===== src/rtl/usb_fx2_slave_writer_pkg.sv =====
// Shared constants and state encoding for the FX2 slave-FIFO writer.
//   FX2_END_MARKER : frame terminator word produced by the USB packing stage
//   FX2_EPx_ADDR   : FIFOADR codes for the four FX2 endpoints
//   state_t        : writer FSM states
package usb_fx2_slave_writer_pkg;

   localparam int          WORD_W         = 32;
   localparam int          FD_W           = 16;
   localparam logic [31:0] FX2_END_MARKER = 32'hFAFAE0E0;

   localparam logic [1:0]  FX2_EP2_ADDR   = 2'b00;
   localparam logic [1:0]  FX2_EP4_ADDR   = 2'b01;
   localparam logic [1:0]  FX2_EP6_ADDR   = 2'b10;
   localparam logic [1:0]  FX2_EP8_ADDR   = 2'b11;

   typedef enum logic [2:0] {
      ST_IDLE,
      ST_RD,
      ST_LATCH,
      ST_HI_SU,
      ST_HI_WR,
      ST_LO_SU,
      ST_LO_WR,
      ST_PEND
   } state_t;

   function automatic logic is_wr_state(input state_t s);
      return (s == ST_HI_WR) || (s == ST_LO_WR);
   endfunction

endpackage


===== src/rtl/usb_fx2_slave_writer_if.sv =====
// Bus bundle between the writer, the USB word FIFO and the FX2 slave FIFO.
//   FifoRdData/FifoEmpty/FifoRdReq : USB FIFO read side (normal, non show-ahead)
//   FlagFull_n                     : FX2 FLAGB, endpoint full when low
//   FD/SLWR_n/PKTEND_n/FIFOADR     : FX2 slave-FIFO write side
//   SLOE_n/SLRD_n                  : FX2 read-side controls, parked inactive
// modport master : the writer; modport slave : the FIFO + FX2 environment.
interface usb_fx2_slave_writer_if;
   import usb_fx2_slave_writer_pkg::*;

   logic [WORD_W-1:0] FifoRdData;
   logic              FifoEmpty;
   logic              FifoRdReq;
   logic              FlagFull_n;
   logic [FD_W-1:0]   FD;
   logic              SLWR_n;
   logic              PKTEND_n;
   logic [1:0]        FIFOADR;
   logic              SLOE_n;
   logic              SLRD_n;

   modport master (
      input  FifoRdData, FifoEmpty, FlagFull_n,
      output FifoRdReq, FD, SLWR_n, PKTEND_n, FIFOADR, SLOE_n, SLRD_n
   );

   modport slave (
      output FifoRdData, FifoEmpty, FlagFull_n,
      input  FifoRdReq, FD, SLWR_n, PKTEND_n, FIFOADR, SLOE_n, SLRD_n
   );

endinterface


===== src/rtl/usb_fx2_slave_writer.sv =====
// Drains 32-bit words from the USB FIFO and writes each as two 16-bit halves
// (high first) into the FX2 slave FIFO. A frame end marker that leaves a
// partly filled bulk packet is followed by a PKTEND_n pulse so the host gets
// the short packet immediately.
// Ports:
//   Clk     : FX2 IFCLK domain clock
//   Rst     : asynchronous active-low reset
//   Enable  : allow starting new word reads (a word in flight always completes)
//   Busy    : high whenever the FSM is not idle
//   bus     : FIFO + FX2 signals (usb_fx2_slave_writer_if.master)
module usb_fx2_slave_writer
   import usb_fx2_slave_writer_pkg::*;
#(
   parameter int          PKT_HALVES = 256,
   parameter logic [31:0] END_MARKER = FX2_END_MARKER,
   parameter logic [1:0]  EP_ADDR    = FX2_EP6_ADDR
) (
   input  logic                   Clk,
   input  logic                   Rst,
   input  logic                   Enable,
   output logic                   Busy,
   usb_fx2_slave_writer_if.master bus
);

   localparam int CNT_W = $clog2(PKT_HALVES);

   state_t            state, nxt;
   logic [WORD_W-1:0] hold;
   logic [FD_W-1:0]   fd_q;
   logic [CNT_W-1:0]  cnt;
   logic [CNT_W-1:0]  cnt_inc;
   logic              lo_settled;

   // Half counter mirrors the FX2 byte count; it wraps on the write that
   // fills a packet because the FX2 commits that packet by itself.
   assign cnt_inc = (cnt == CNT_W'(PKT_HALVES - 1)) ? '0 : cnt + CNT_W'(1);

   always_ff @(posedge Clk or negedge Rst) begin
      if (!Rst) state <= ST_IDLE;
      else      state <= nxt;
   end

   // FD is registered and only changes one cycle after entering LO_SU, so the
   // high half stays on the bus for the cycle after its strobe (hold time)
   // and the low half is up a full cycle before its own strobe (setup).
   always_ff @(posedge Clk or negedge Rst) begin
      if (!Rst) begin
         hold       <= '0;
         fd_q       <= '0;
         cnt        <= '0;
         lo_settled <= 1'b0;
      end else begin
         lo_settled <= (state == ST_LO_SU);
         case (state)
            ST_LATCH: begin
               hold <= bus.FifoRdData;
               fd_q <= bus.FifoRdData[WORD_W-1:FD_W];
            end
            ST_LO_SU: fd_q <= hold[FD_W-1:0];
            ST_HI_WR,
            ST_LO_WR: cnt  <= cnt_inc;
            ST_PEND:  cnt  <= '0;
            default: ;
         endcase
      end
   end

   always_comb begin
      nxt = state;
      case (state)
         ST_IDLE:  if (Enable && !bus.FifoEmpty) nxt = ST_RD;
         ST_RD:    nxt = ST_LATCH;
         ST_LATCH: nxt = ST_HI_SU;
         ST_HI_SU: if (bus.FlagFull_n) nxt = ST_HI_WR;
         ST_HI_WR: nxt = ST_LO_SU;
         // first LO_SU cycle is the high half's hold cycle; never strobe there
         ST_LO_SU: if (lo_settled && bus.FlagFull_n) nxt = ST_LO_WR;
         // an exactly filled packet was already committed by the FX2
         ST_LO_WR: nxt = (hold == END_MARKER && cnt_inc != '0) ? ST_PEND : ST_IDLE;
         ST_PEND:  nxt = ST_IDLE;
         default:  nxt = ST_IDLE;
      endcase
   end

   always_comb begin
      bus.FifoRdReq = (state == ST_RD);
      bus.FD        = fd_q;
      bus.SLWR_n    = !is_wr_state(state);
      bus.PKTEND_n  = (state != ST_PEND);
      bus.FIFOADR   = EP_ADDR;
      bus.SLOE_n    = 1'b1;
      bus.SLRD_n    = 1'b1;
      Busy          = (state != ST_IDLE);
   end

endmodule


===== src/flat_wrapper.sv =====
// flat-port wrapper written by rule: the top's interface ports become plain ports
module usb_fx2_slave_writer_flat import usb_fx2_slave_writer_pkg::*;
#(
   parameter int          PKT_HALVES = 256,
   parameter logic [31:0] END_MARKER = FX2_END_MARKER,
   parameter logic [1:0]  EP_ADDR    = FX2_EP6_ADDR
)
  (Clk, Rst, Enable, Busy, bus_FifoRdData, bus_FifoEmpty, bus_FlagFull_n, bus_FifoRdReq, bus_FD, bus_SLWR_n, bus_PKTEND_n, bus_FIFOADR, bus_SLOE_n, bus_SLRD_n);
  usb_fx2_slave_writer_if bus_i ();
  input  logic Clk;
  input  logic Rst;
  input  logic Enable;
  output logic Busy;
  input wire logic [$bits(bus_i.FifoRdData)-1:0] bus_FifoRdData;
  input wire logic [$bits(bus_i.FifoEmpty)-1:0] bus_FifoEmpty;
  input wire logic [$bits(bus_i.FlagFull_n)-1:0] bus_FlagFull_n;
  output wire logic [$bits(bus_i.FifoRdReq)-1:0] bus_FifoRdReq;
  output wire logic [$bits(bus_i.FD)-1:0] bus_FD;
  output wire logic [$bits(bus_i.SLWR_n)-1:0] bus_SLWR_n;
  output wire logic [$bits(bus_i.PKTEND_n)-1:0] bus_PKTEND_n;
  output wire logic [$bits(bus_i.FIFOADR)-1:0] bus_FIFOADR;
  output wire logic [$bits(bus_i.SLOE_n)-1:0] bus_SLOE_n;
  output wire logic [$bits(bus_i.SLRD_n)-1:0] bus_SLRD_n;
  assign bus_i.FifoRdData = bus_FifoRdData;
  assign bus_i.FifoEmpty = bus_FifoEmpty;
  assign bus_i.FlagFull_n = bus_FlagFull_n;
  assign bus_FifoRdReq = bus_i.FifoRdReq;
  assign bus_FD = bus_i.FD;
  assign bus_SLWR_n = bus_i.SLWR_n;
  assign bus_PKTEND_n = bus_i.PKTEND_n;
  assign bus_FIFOADR = bus_i.FIFOADR;
  assign bus_SLOE_n = bus_i.SLOE_n;
  assign bus_SLRD_n = bus_i.SLRD_n;
  usb_fx2_slave_writer #(.PKT_HALVES(PKT_HALVES), .END_MARKER(END_MARKER), .EP_ADDR(EP_ADDR)) u_core (.Clk(Clk), .Rst(Rst), .Enable(Enable), .Busy(Busy), .bus(bus_i));
endmodule

===== config.mk =====
export PLATFORM = ihp-sg13g2
export DESIGN_NAME = usb_fx2_slave_writer_flat
export DESIGN_NICKNAME = d
export VERILOG_FILES = /design/src/rtl/usb_fx2_slave_writer_pkg.sv /design/src/rtl/usb_fx2_slave_writer_if.sv /design/src/rtl/usb_fx2_slave_writer.sv /design/src/flat_wrapper.sv
export SDC_FILE = /design/constraint.sdc
export NUM_CORES = 1
export LEC_CHECK = 0
export BUFFER_PORTS_ARGS = -buffer_cell sg13g2_buf_4
export CAP_MARGIN = 40
export CORE_ASPECT_RATIO = 1.5
export CORE_MARGIN = 17
export CORE_UTILIZATION = 54
export DETAILED_ROUTE_END_ITERATION = 10
export GPL_TIMING_DRIVEN = 0
export HOLD_SLACK_MARGIN = 0.08
export PLACE_DENSITY = 0.86
export RECOVER_POWER = 50
export SLEW_MARGIN = 0
export SYNTH_ARGS = -nofsm -noshare
export SYNTH_HDL_FRONTEND = slang
export SYNTH_SLANG_ARGS = --single-unit
export TNS_END_PERCENT = 100

===== constraint.sdc =====
create_clock -name Clk -period 2.7 [get_ports Clk]
set_input_delay 0.675 -clock Clk [delete_from_list [all_inputs] [get_ports Clk]]
set_output_delay 0.675 -clock Clk [all_outputs]
set_load 0.01 [all_outputs]

==> results of run 1 <==
-- state kept, by name, indices dropped and copies added, names as in the netlist --
signal / flops
u_core.cnt: 8
u_core.bus.FD: 16
u_core.lo_settled: 1
u_core.hold: 32
u_core.state: 3
-- metrics by stage --
step	cells	instance area, sq um	power [uW]
floorplan	245	4960	2720
global placement	301	5770	3090
detailed placement	321	5920	3190
CTS	342	6330	3900
global route	342	6270	4050
finish	342	6270	3850
-- area by class of cell --
type                    instances  area [sq um]
flip-flops and latches         60          2940
tie cells                       4          29.0
clock buffers                  17           392
multi-input cells             156          1730
fillers                       381          2540
plain buffers                  14           151
repair buffers                 76           951
inverters                      11          59.9
clock inverters                 4          21.8
-- worst max-delay path by stage --
stage,start,end,slack [ns],cells past startpoint
floorplan,u_core.state[2]$_DFFE_PN0P_,bus_PKTEND_n,1.55,2
global placement,Rst,u_core.hold[1]$_DFFE_PN0P_,1.41,1
detailed placement,Rst,u_core.hold[1]$_DFFE_PN0P_,1.04,4
CTS,u_core.state[0]$_DFFE_PN0P_,bus_PKTEND_n,0.94,4
global route,u_core.state[2]$_DFFE_PN0P_,bus_PKTEND_n,0.84,4
finish,u_core.state[0]$_DFFE_PN0P_,bus_PKTEND_n,0.95,4
-- critical path, stage by stage, from the launching register on --
cell,delay [ns]
dfrbpq_1,0.22
buf_4,0.12
buf_1,0.18
nand3_1,0.12
buf_4,0.11
-- cells in the mapped netlist, types with 2 or more instances --
library cell / instances
nand2b_1: 3
and4_1: 2
nand2_1: 43
a22oi_1: 20
o21ai_1: 7
nor4_2: 2
dfrbpq_1: 60
a21o_1: 2
inv_1: 11
a21oi_1: 7
nand4_1: 8
nor2b_1: 3
buf_1: 5
nor2_1: 7
nor4_1: 2
mux2_1: 32
buf_2: 2
and2_1: 2
buf_8: 4
buf_4: 3
nor2_2: 2
nand3_1: 6
nor3_1: 4
-- per-layer routing --
| layer | global-route usage, % | vias up | routed length, um |
|---|---|---|---|
| Metal5 | 0 | - | 0 |
| Metal2 | 26.2 | 999 | 5920 |
| Metal4 | 0.746 | 0 | 606 |
| Metal3 | 11.5 | 82 | 3720 |
| Metal1 | - | 1090 | - |
-- power by group --
group	switching (uW)	internal (uW)
sequential	203	1810
clock	248	450
combinational	524	614
-- logic make-up (layout without fill, tap and decap cells) --
kind of cell           after synthesis  in the layout  share of synthesized area (%)
other                                2              4                          0.294
AO/OA/AOI/OAI                       37             37                           7.77
buffers and inverters               25            122                           5.10
flip-flops                          60             60                           59.5
multiplexers                        33             33                           12.1
AND/OR/NAND/NOR                     86             86                           15.2
-- layout by cell type (no fill, tap or decap) --
cell,n
a22oi_1,20
nor3_1,4
nor2_1,8
a21oi_1,7
nor2_2,1
tiehi,3
buf_2,1
mux2_2,1
nor4_1,2
a221oi_1,1
inv_1,15
nand2_1,44
nand4_1,8
and4_1,2
buf_1,30
mux2_1,32
buf_8,18
nor4_2,2
and2_1,2
nand3_1,6
buf_4,58
tielo,1
a21o_1,2
and3_1,1
dfrbpq_1,60
o21ai_1,7
nand2b_1,3
nor2b_1,3
==> impl_metrics.ini, run 1 <==
[outcome]
status = finished, violations left
violations = max-fanout violations

[clocking]
hold_buffers = 0
clock_latency_ns = 0.33
cts_resized = 0
cts_setup_buffers = 0
cts_root_buffer = buf_4
cts_tree = done
clkSinkCount = 60
htreeDepth = 4
clockBufferDepth = 2
clk_pin_slew_ns = 0.03
numCtsBuffers = 17

[global_routing]
grt_pass1_vias = 2202
grt_max_degree = 17
grt-ovfl-total = 0
grt_pass1_wl_um = 16000
grtUsageTotal_pct = 9.10
antenna_found_initial = 0

[final_layout]
fin_nets = 377
antenna_cells = 0
area_growth_pct = 26.9
final_core_util_pct = 71.2
drive_gt1_share_pct = 23.7

[floorplanning]
fp.dieH_um = 151
dieArea_sq_mm = 0.0170
ios = 61
die_x_um = 112
fp-row-count = 30
taps = 0
start_util_pct = 56.1
core-area_sq_mm = 0.00882

[yosys]
ys_types = 29
synth_top_area_share_pct = 59.5
synth_area_leader_cell = dfrbpq_1
synth_area_leaders = dfrbpq_1 59%, mux2_1 12%, nand2_1 6.3%
ys_warn_count = 1
synthCells = 243
synth_area_sq_mm = 0.00494
synthFlopType = dfrbpq_1
seq_area_frac_synth_pct = 59.5
synth_seq_cells = 60
syn_area_per_cell_sq_um = 20.3

[placed_design]
pre_cts_slack_ns = 1.04
dp_hpwl_um = 8030
gp_congestion = 0.509
io_buffers = 56

[drt]
antenna_violating_nets_post_route = 0
drc = 0
wl_um = 10200
first_pass_iters = 4
dr_total_vias = 2171
routed_via_density = 6.35
drtIter0Drc = 197
wl_per_cell_um = 29.9

[sta]
relSlewSlack_pct = 88.1
timing.hold.ws_ns = 0.285
period_share_pct = 65.0
fin_ws_ns = 0.946
fmax_mhz = 570
setup_tns_ns = 0
fin_skew_ns = 0.00324
finalHoldViolCount = 0
period_needed_ns = 1.75
drv_fanout = 1
setup_viol = 0
maxSlewViolCount = 0
grt_setup_unrepaired = no
tightest_slew_ns = 0.298

[worst_setup_path]
start_kind = register
critPathKind = reg -> out
endpoint_kind = output port
rr_startpoint = u_core.state[0]$_DFFE_PN0P_
reg2reg_depth = 9
required_ns = 2.03
regToRegSetupSlack_ns = 1.09
arrival_ns = 1.08
rr_endpoint = u_core.bus.FD[6]$_DFFE_PN0P_
worst-path-max-fanout = 8

[pwr]
p_per_area_mw_per_mm2 = 614
peakVddDrop_mv = 5.59
p_leak_uw = 0.211

[worst_hold_path]
hp-class = reg -> reg
holdPathEnd = u_core.bus.FD[13]$_DFFE_PN0P_
min_from = u_core.bus.FD[13]$_DFFE_PN0P_
hold_path_depth = 2

[flow_run]
drv_cap = 0
Power figures use the tool's default switching activity.
==> run 2: changes to the inputs <==
==> constraint.sdc (replaced) <==
create_clock -name Clk -period 1.8 [get_ports Clk]
set_input_delay 0.45 -clock Clk [delete_from_list [all_inputs] [get_ports Clk]]
set_output_delay 0.45 -clock Clk [all_outputs]
set_load 0.01 [all_outputs]
==> run 2 against run 1 <==
Compared with the run above:
- the flow still finishes with violations (max-fanout violations)
- hold slack worse by 0.0064 ns
- combinational power up 49%
- sequential power up 50%
- clock skew about the same
- sequential share of layout area unchanged
- utilization unchanged
- clock power up 50%
==> impl_metrics.ini, run 2 (same netlist as run 1, synthesis figures left out) <==
[outcome]
status = finished, violations left
violations = max-fanout violations

[placed_design]
gp_congestion = 0.509
dpl_cell_area_sq_mm = 0.00592
io_buffers = 56
pre_cts_slack_ns = 0.260
dp_hpwl_um = 8030

[global_routing]
grt-ovfl-total = 0
grt_pass1_vias = 2202
grt_max_degree = 17
grtUsageTotal_pct = 9.10
antenna_found_initial = 0
grt_pass1_wl_um = 16000

[final_layout]
multiInputGateArea_sq_mm = 0.00173
final_area_sq_mm = 0.00627
fillers = 380
largest-register = u_core.hold
antenna_cells = 0
area_growth_pct = 26.9
fin_nets = 377
final_cell_mix = 60 x dfrbpq_1, 48 x buf_4, 44 x nand2_1
layout_commonest_cell = dfrbpq_1
drive_gt1_share_pct = 21.6
ff_latch_area_sq_mm = 0.00294
largest_reg_flops = 32

[worst_setup_path]
endpoint_kind = register
required_ns = 2.01
cp_num_buf_inv = 4
arrival_ns = 1.76
crit_path_max_incr_delay_ns = 0.24
critPathKind = reg -> reg
critPathSlowestCell = buf_1
start_kind = register
cp_cell_sequence = nor2_1, and2_1, buf_8, buf_1, buf_8, buf_1, mux2_2
worst-path-max-fanout = 8
cp_top_family = buffers and inverters

[flow_run]
drv_cap = 0

[sta]
setup_tns_ns = 0
tightest_slew_ns = 0.265
period_share_pct = 86.2
maxSlewViolCount = 0
timing.hold.ws_ns = 0.279
setup_viol = 0
fin_skew_ns = 0.00305
period_needed_ns = 1.55
relSlewSlack_pct = 89.4
fmax_mhz = 645
fin_ws_ns = 0.249
drv_fanout = 1
grt_setup_unrepaired = no
finalHoldViolCount = 0

[drt]
first_pass_iters = 4
wl_um = 10300
drc = 0
wl_per_cell_um = 30.0
dr_total_vias = 2161
antenna_violating_nets_post_route = 0
drtIter0Drc = 190
routed_via_density = 6.32

[pwr]
pwr-share-clk_pct = 18.2
switching_share_pct = 25.3
p_leak_uw = 0.211
peakVddDrop_mv = 8.40
power_frac_comb_pct = 29.6
power.switching_uw = 1460
intPower_uw = 4300
p_total_uw = 5760
seqPwrFrac_pct = 52.3
p_per_area_mw_per_mm2 = 919

[floorplanning]
fp-row-count = 30
ios = 61
start_util_pct = 56.1
die_x_um = 112
fp.dieH_um = 151
dieArea_sq_mm = 0.0170
taps = 0
core-area_sq_mm = 0.00882

[clocking]
cts_resized = 0
cts_tree = done
htreeDepth = 4
clock_latency_ns = 0.33
hold_buffers = 0
numCtsBuffers = 17
clkSinkCount = 60
clk_pin_slew_ns = 0.03
cts_setup_buffers = 0
cts_root_buffer = buf_4
clockBufferDepth = 2

[worst_hold_path]
hp-class = reg -> reg
[run 2: cell type report]
type,instances,share of cell area (%)
Buffer,14,2.69
Clock buffer,17,6.25
Clock inverter,4,0.347
Inverter,11,0.954
Multi-Input combinational cell,156,27.6
Sequential cell,60,46.8
Tie cell,4,0.463
Timing Repair Buffer,76,14.8
[run 2: worst register-to-register path, stage by stage, from the launching register on]
cell and delay (ns):
dfrbpq_1 0.20, nor2_1 0.16, and2_1 0.15, buf_8 0.08, buf_1 0.22, buf_8 0.15, buf_1 0.24, mux2_2 0.24
[run 2: worst paths after layout]
kind	start	end	slack, ns	cells past startpoint
worst min-delay path	u_core.bus.FD[8]$_DFFE_PN0P_	u_core.bus.FD[8]$_DFFE_PN0P_	0.28	2
worst max-delay path	u_core.state[0]$_DFFE_PN0P_	u_core.hold[11]$_DFFE_PN0P_	0.25	7
min in group asynchronous	Rst	u_core.hold[8]$_DFFE_PN0P_	0.47	2
max in group asynchronous	Rst	u_core.hold[1]$_DFFE_PN0P_	0.67	4
worst max register to register	u_core.state[0]$_DFFE_PN0P_	u_core.hold[11]$_DFFE_PN0P_	0.25	7
worst min register to register	u_core.bus.FD[8]$_DFFE_PN0P_	u_core.bus.FD[8]$_DFFE_PN0P_	0.28	2
[run 2: routing by layer]
metal / routed length (um) / part of all wire (%) / track usage [%] / vias to the layer above
Metal5: 0 / 0 / 0 / -
Metal4: 584 / 5.7 / 0.746 / 0
Metal3: 3720 / 36 / 11.5 / 86
Metal2: 5960 / 58 / 26.2 / 983
Metal1: - / - / - / 1092
[run 2: power by group through the flow]
stage | combinational, uW | sequential [uW] | clock [uW]
after floorplan | 1120 | 2960 | 0
after global placement | 1630 | 3010 | 0
after detailed placement | 1750 | 3030 | 0
after CTS | 1770 | 3020 | 1050
after global routing | 1870 | 3070 | 1120
final | 1700 | 3010 | 1050
[run 2: metrics by stage]
step	utilization, %	std cells
after floorplan	-	245
after global placement	65.5	301
after detailed placement	67.1	321
after CTS	71.8	342
after global routing	71.2	342
final	71.2	342
==> run 3: changes to the inputs <==
--- a/config.mk
+++ b/config.mk
@@ -10,8 +10,8 @@
 export CORE_ASPECT_RATIO = 1.5
 export CORE_MARGIN = 17
 export CORE_UTILIZATION = 54
+export CTS_CLUSTER_DIAMETER = 60
 export DETAILED_ROUTE_END_ITERATION = 10
-export GPL_TIMING_DRIVEN = 0
 export HOLD_SLACK_MARGIN = 0.08
 export PLACE_DENSITY = 0.86
 export RECOVER_POWER = 50
==> run 3 against run 2 <==
Compared with the run above:
- the run still ends with max-fanout violations unresolved
- final cell count shrank 3.5%
- critical path depth shrank 3
- sequential share of layout area grew 1.0 points
- highest routed layer unchanged
==> impl_metrics.ini, run 3 (same netlist as run 1, synthesis figures left out) <==
[floorplanning]
core-area_sq_mm = 0.00882
fp.dieH_um = 151
ios = 61
taps = 0
die_x_um = 112
start_util_pct = 56.1
fp-row-count = 30
dieArea_sq_mm = 0.0170

[sta]
period_needed_ns = 1.44
period_share_pct = 80.0
drv_fanout = 1
tightest_slew_ns = 0.405
maxSlewViolCount = 0
fin_skew_ns = 0.00250
setup_viol = 0
fin_ws_ns = 0.361
setup_tns_ns = 0
finalHoldViolCount = 0
relSlewSlack_pct = 83.9
fmax_mhz = 695
grt_setup_unrepaired = no

[clocking]
cts_setup_buffers = 0
cts_tree = done
clk_pin_slew_ns = 0.03
numCtsBuffers = 17
clkSinkCount = 60
clockBufferDepth = 2
cts_resized = 0
clock_latency_ns = 0.32
cts_root_buffer = buf_4
htreeDepth = 4
hold_buffers = 0

[worst_setup_path]
rr_startpoint = u_core.state[0]$_DFFE_PN0P_
endpoint_kind = output port
required_ns = 1.35
arrival_ns = 0.99
reg2reg_depth = 5
rr_endpoint = u_core.hold[13]$_DFFE_PN0P_
regToRegSetupSlack_ns = 0.46
critPathKind = reg -> out
worst-path-max-fanout = 8
start_kind = register

[final_layout]
largest-register = u_core.hold
fillers = 404
final_cells = 330
area_growth_pct = 24.2
largest_reg_flops = 32
final_core_util_pct = 69.6
layout_commonest_cell = dfrbpq_1
antenna_cells = 0
final_cell_mix = 60 x dfrbpq_1, 56 x buf_4, 44 x nand2_1
fin_nets = 365
drive_gt1_share_pct = 23.3

[placed_design]
dpl.cell_count = 309
pre_cts_slack_ns = 0.465
gp_congestion = 0.508
dp_hpwl_um = 7430
io_buffers = 56

[pwr]
power.switching_uw = 1390
peakVddDrop_mv = 6.75
seqPwrFrac_pct = 53.9
pwr-share-clk_pct = 18.5
p_leak_uw = 0.215
intPower_uw = 4230
switching_share_pct = 24.8
p_per_area_mw_per_mm2 = 916
power_frac_comb_pct = 27.7
p_total_uw = 5620

[drt]
antenna_violating_nets_post_route = 0
dr_total_vias = 2049
first_pass_iters = 4
wl_per_cell_um = 28.2
drtIter0Drc = 111
drc = 0
routed_via_density = 6.21
wl_um = 9320

[global_routing]
grt_pass1_vias = 2141
antenna_found_initial = 0
grt_max_degree = 17
grt-ovfl-total = 0
grtUsageTotal_pct = 8.13
grt_pass1_wl_um = 14600

[worst_hold_path]
hp-class = reg -> reg
hold_path_depth = 2
min_from = u_core.bus.FD[11]$_DFFE_PN0P_
holdPathEnd = u_core.bus.FD[11]$_DFFE_PN0P_

[outcome]
status = finished, violations left
violations = max-fanout violations

[flow_run]
drv_cap = 0
-- run 3: critical path, cell delays in order, from the launching register on --
cell      delay [ns]
dfrbpq_1        0.22
buf_1           0.18
inv_1           0.07
nand2_1         0.08
buf_4           0.11
-- run 3: how the worst max path moves through the flow --
stage | startpoint | to | slack, ns | cells after the start
2_1_floorplan | u_core.cnt[1]$_DFFE_PN0P_ | u_core.cnt[6]$_DFFE_PN0P_ | 0.84 | 5
3_3_place_gp | u_core.state[0]$_DFFE_PN0P_ | u_core.hold[13]$_DFFE_PN0P_ | 0.52 | 5
3_5_place_dp | u_core.state[0]$_DFFE_PN0P_ | u_core.hold[13]$_DFFE_PN0P_ | 0.47 | 5
4_1_cts | u_core.state[0]$_DFFE_PN0P_ | Busy | 0.34 | 3
5_1_grt | u_core.state[1]$_DFFE_PN0P_ | Busy | 0.27 | 4
6_report | u_core.state[1]$_DFFE_PN0P_ | Busy | 0.36 | 4
-- run 3: area by class of cell --
type	instances	area [sq um]	share of cell area (%)
Sequential cell	60	2940	47.9
Clock inverter	4	21.8	0.355
Inverter	11	59.9	0.975
Tie cell	4	29.0	0.473
Timing Repair Buffer	78	967	15.8
Multi-Input combinational cell	156	1730	28.2
Clock buffer	17	392	6.38
-- run 3: power by group through the flow --
stage	sequential (uW)	clock (uW)	combinational (uW)
2_1_floorplan	2960	0	1120
3_3_place_gp	3020	0	1500
3_5_place_dp	3050	0	1560
4_1_cts	3030	1050	1570
5_1_grt	3100	1120	1710
6_report	3030	1040	1560
-- run 3: stage by stage --
stage | hold slack, ns | instance area, sq um
finish | 0.283 | 6140
CTS | 0.281 | 6150
global route | 0.270 | 6140
detailed placement | 0.279 | 5740
floorplan | 0.282 | 4960
global placement | 0.274 | 5740
-- run 3: routing by layer --
layer	wire, um	GRT usage [%]	vias to the layer above	share of wire, %
Metal1	-	-	1068	-
Metal4	333	0.230	0	3.6
Metal5	0	0	-	0
Metal3	3370	10.3	63	36
Metal2	5620	23.7	918	60
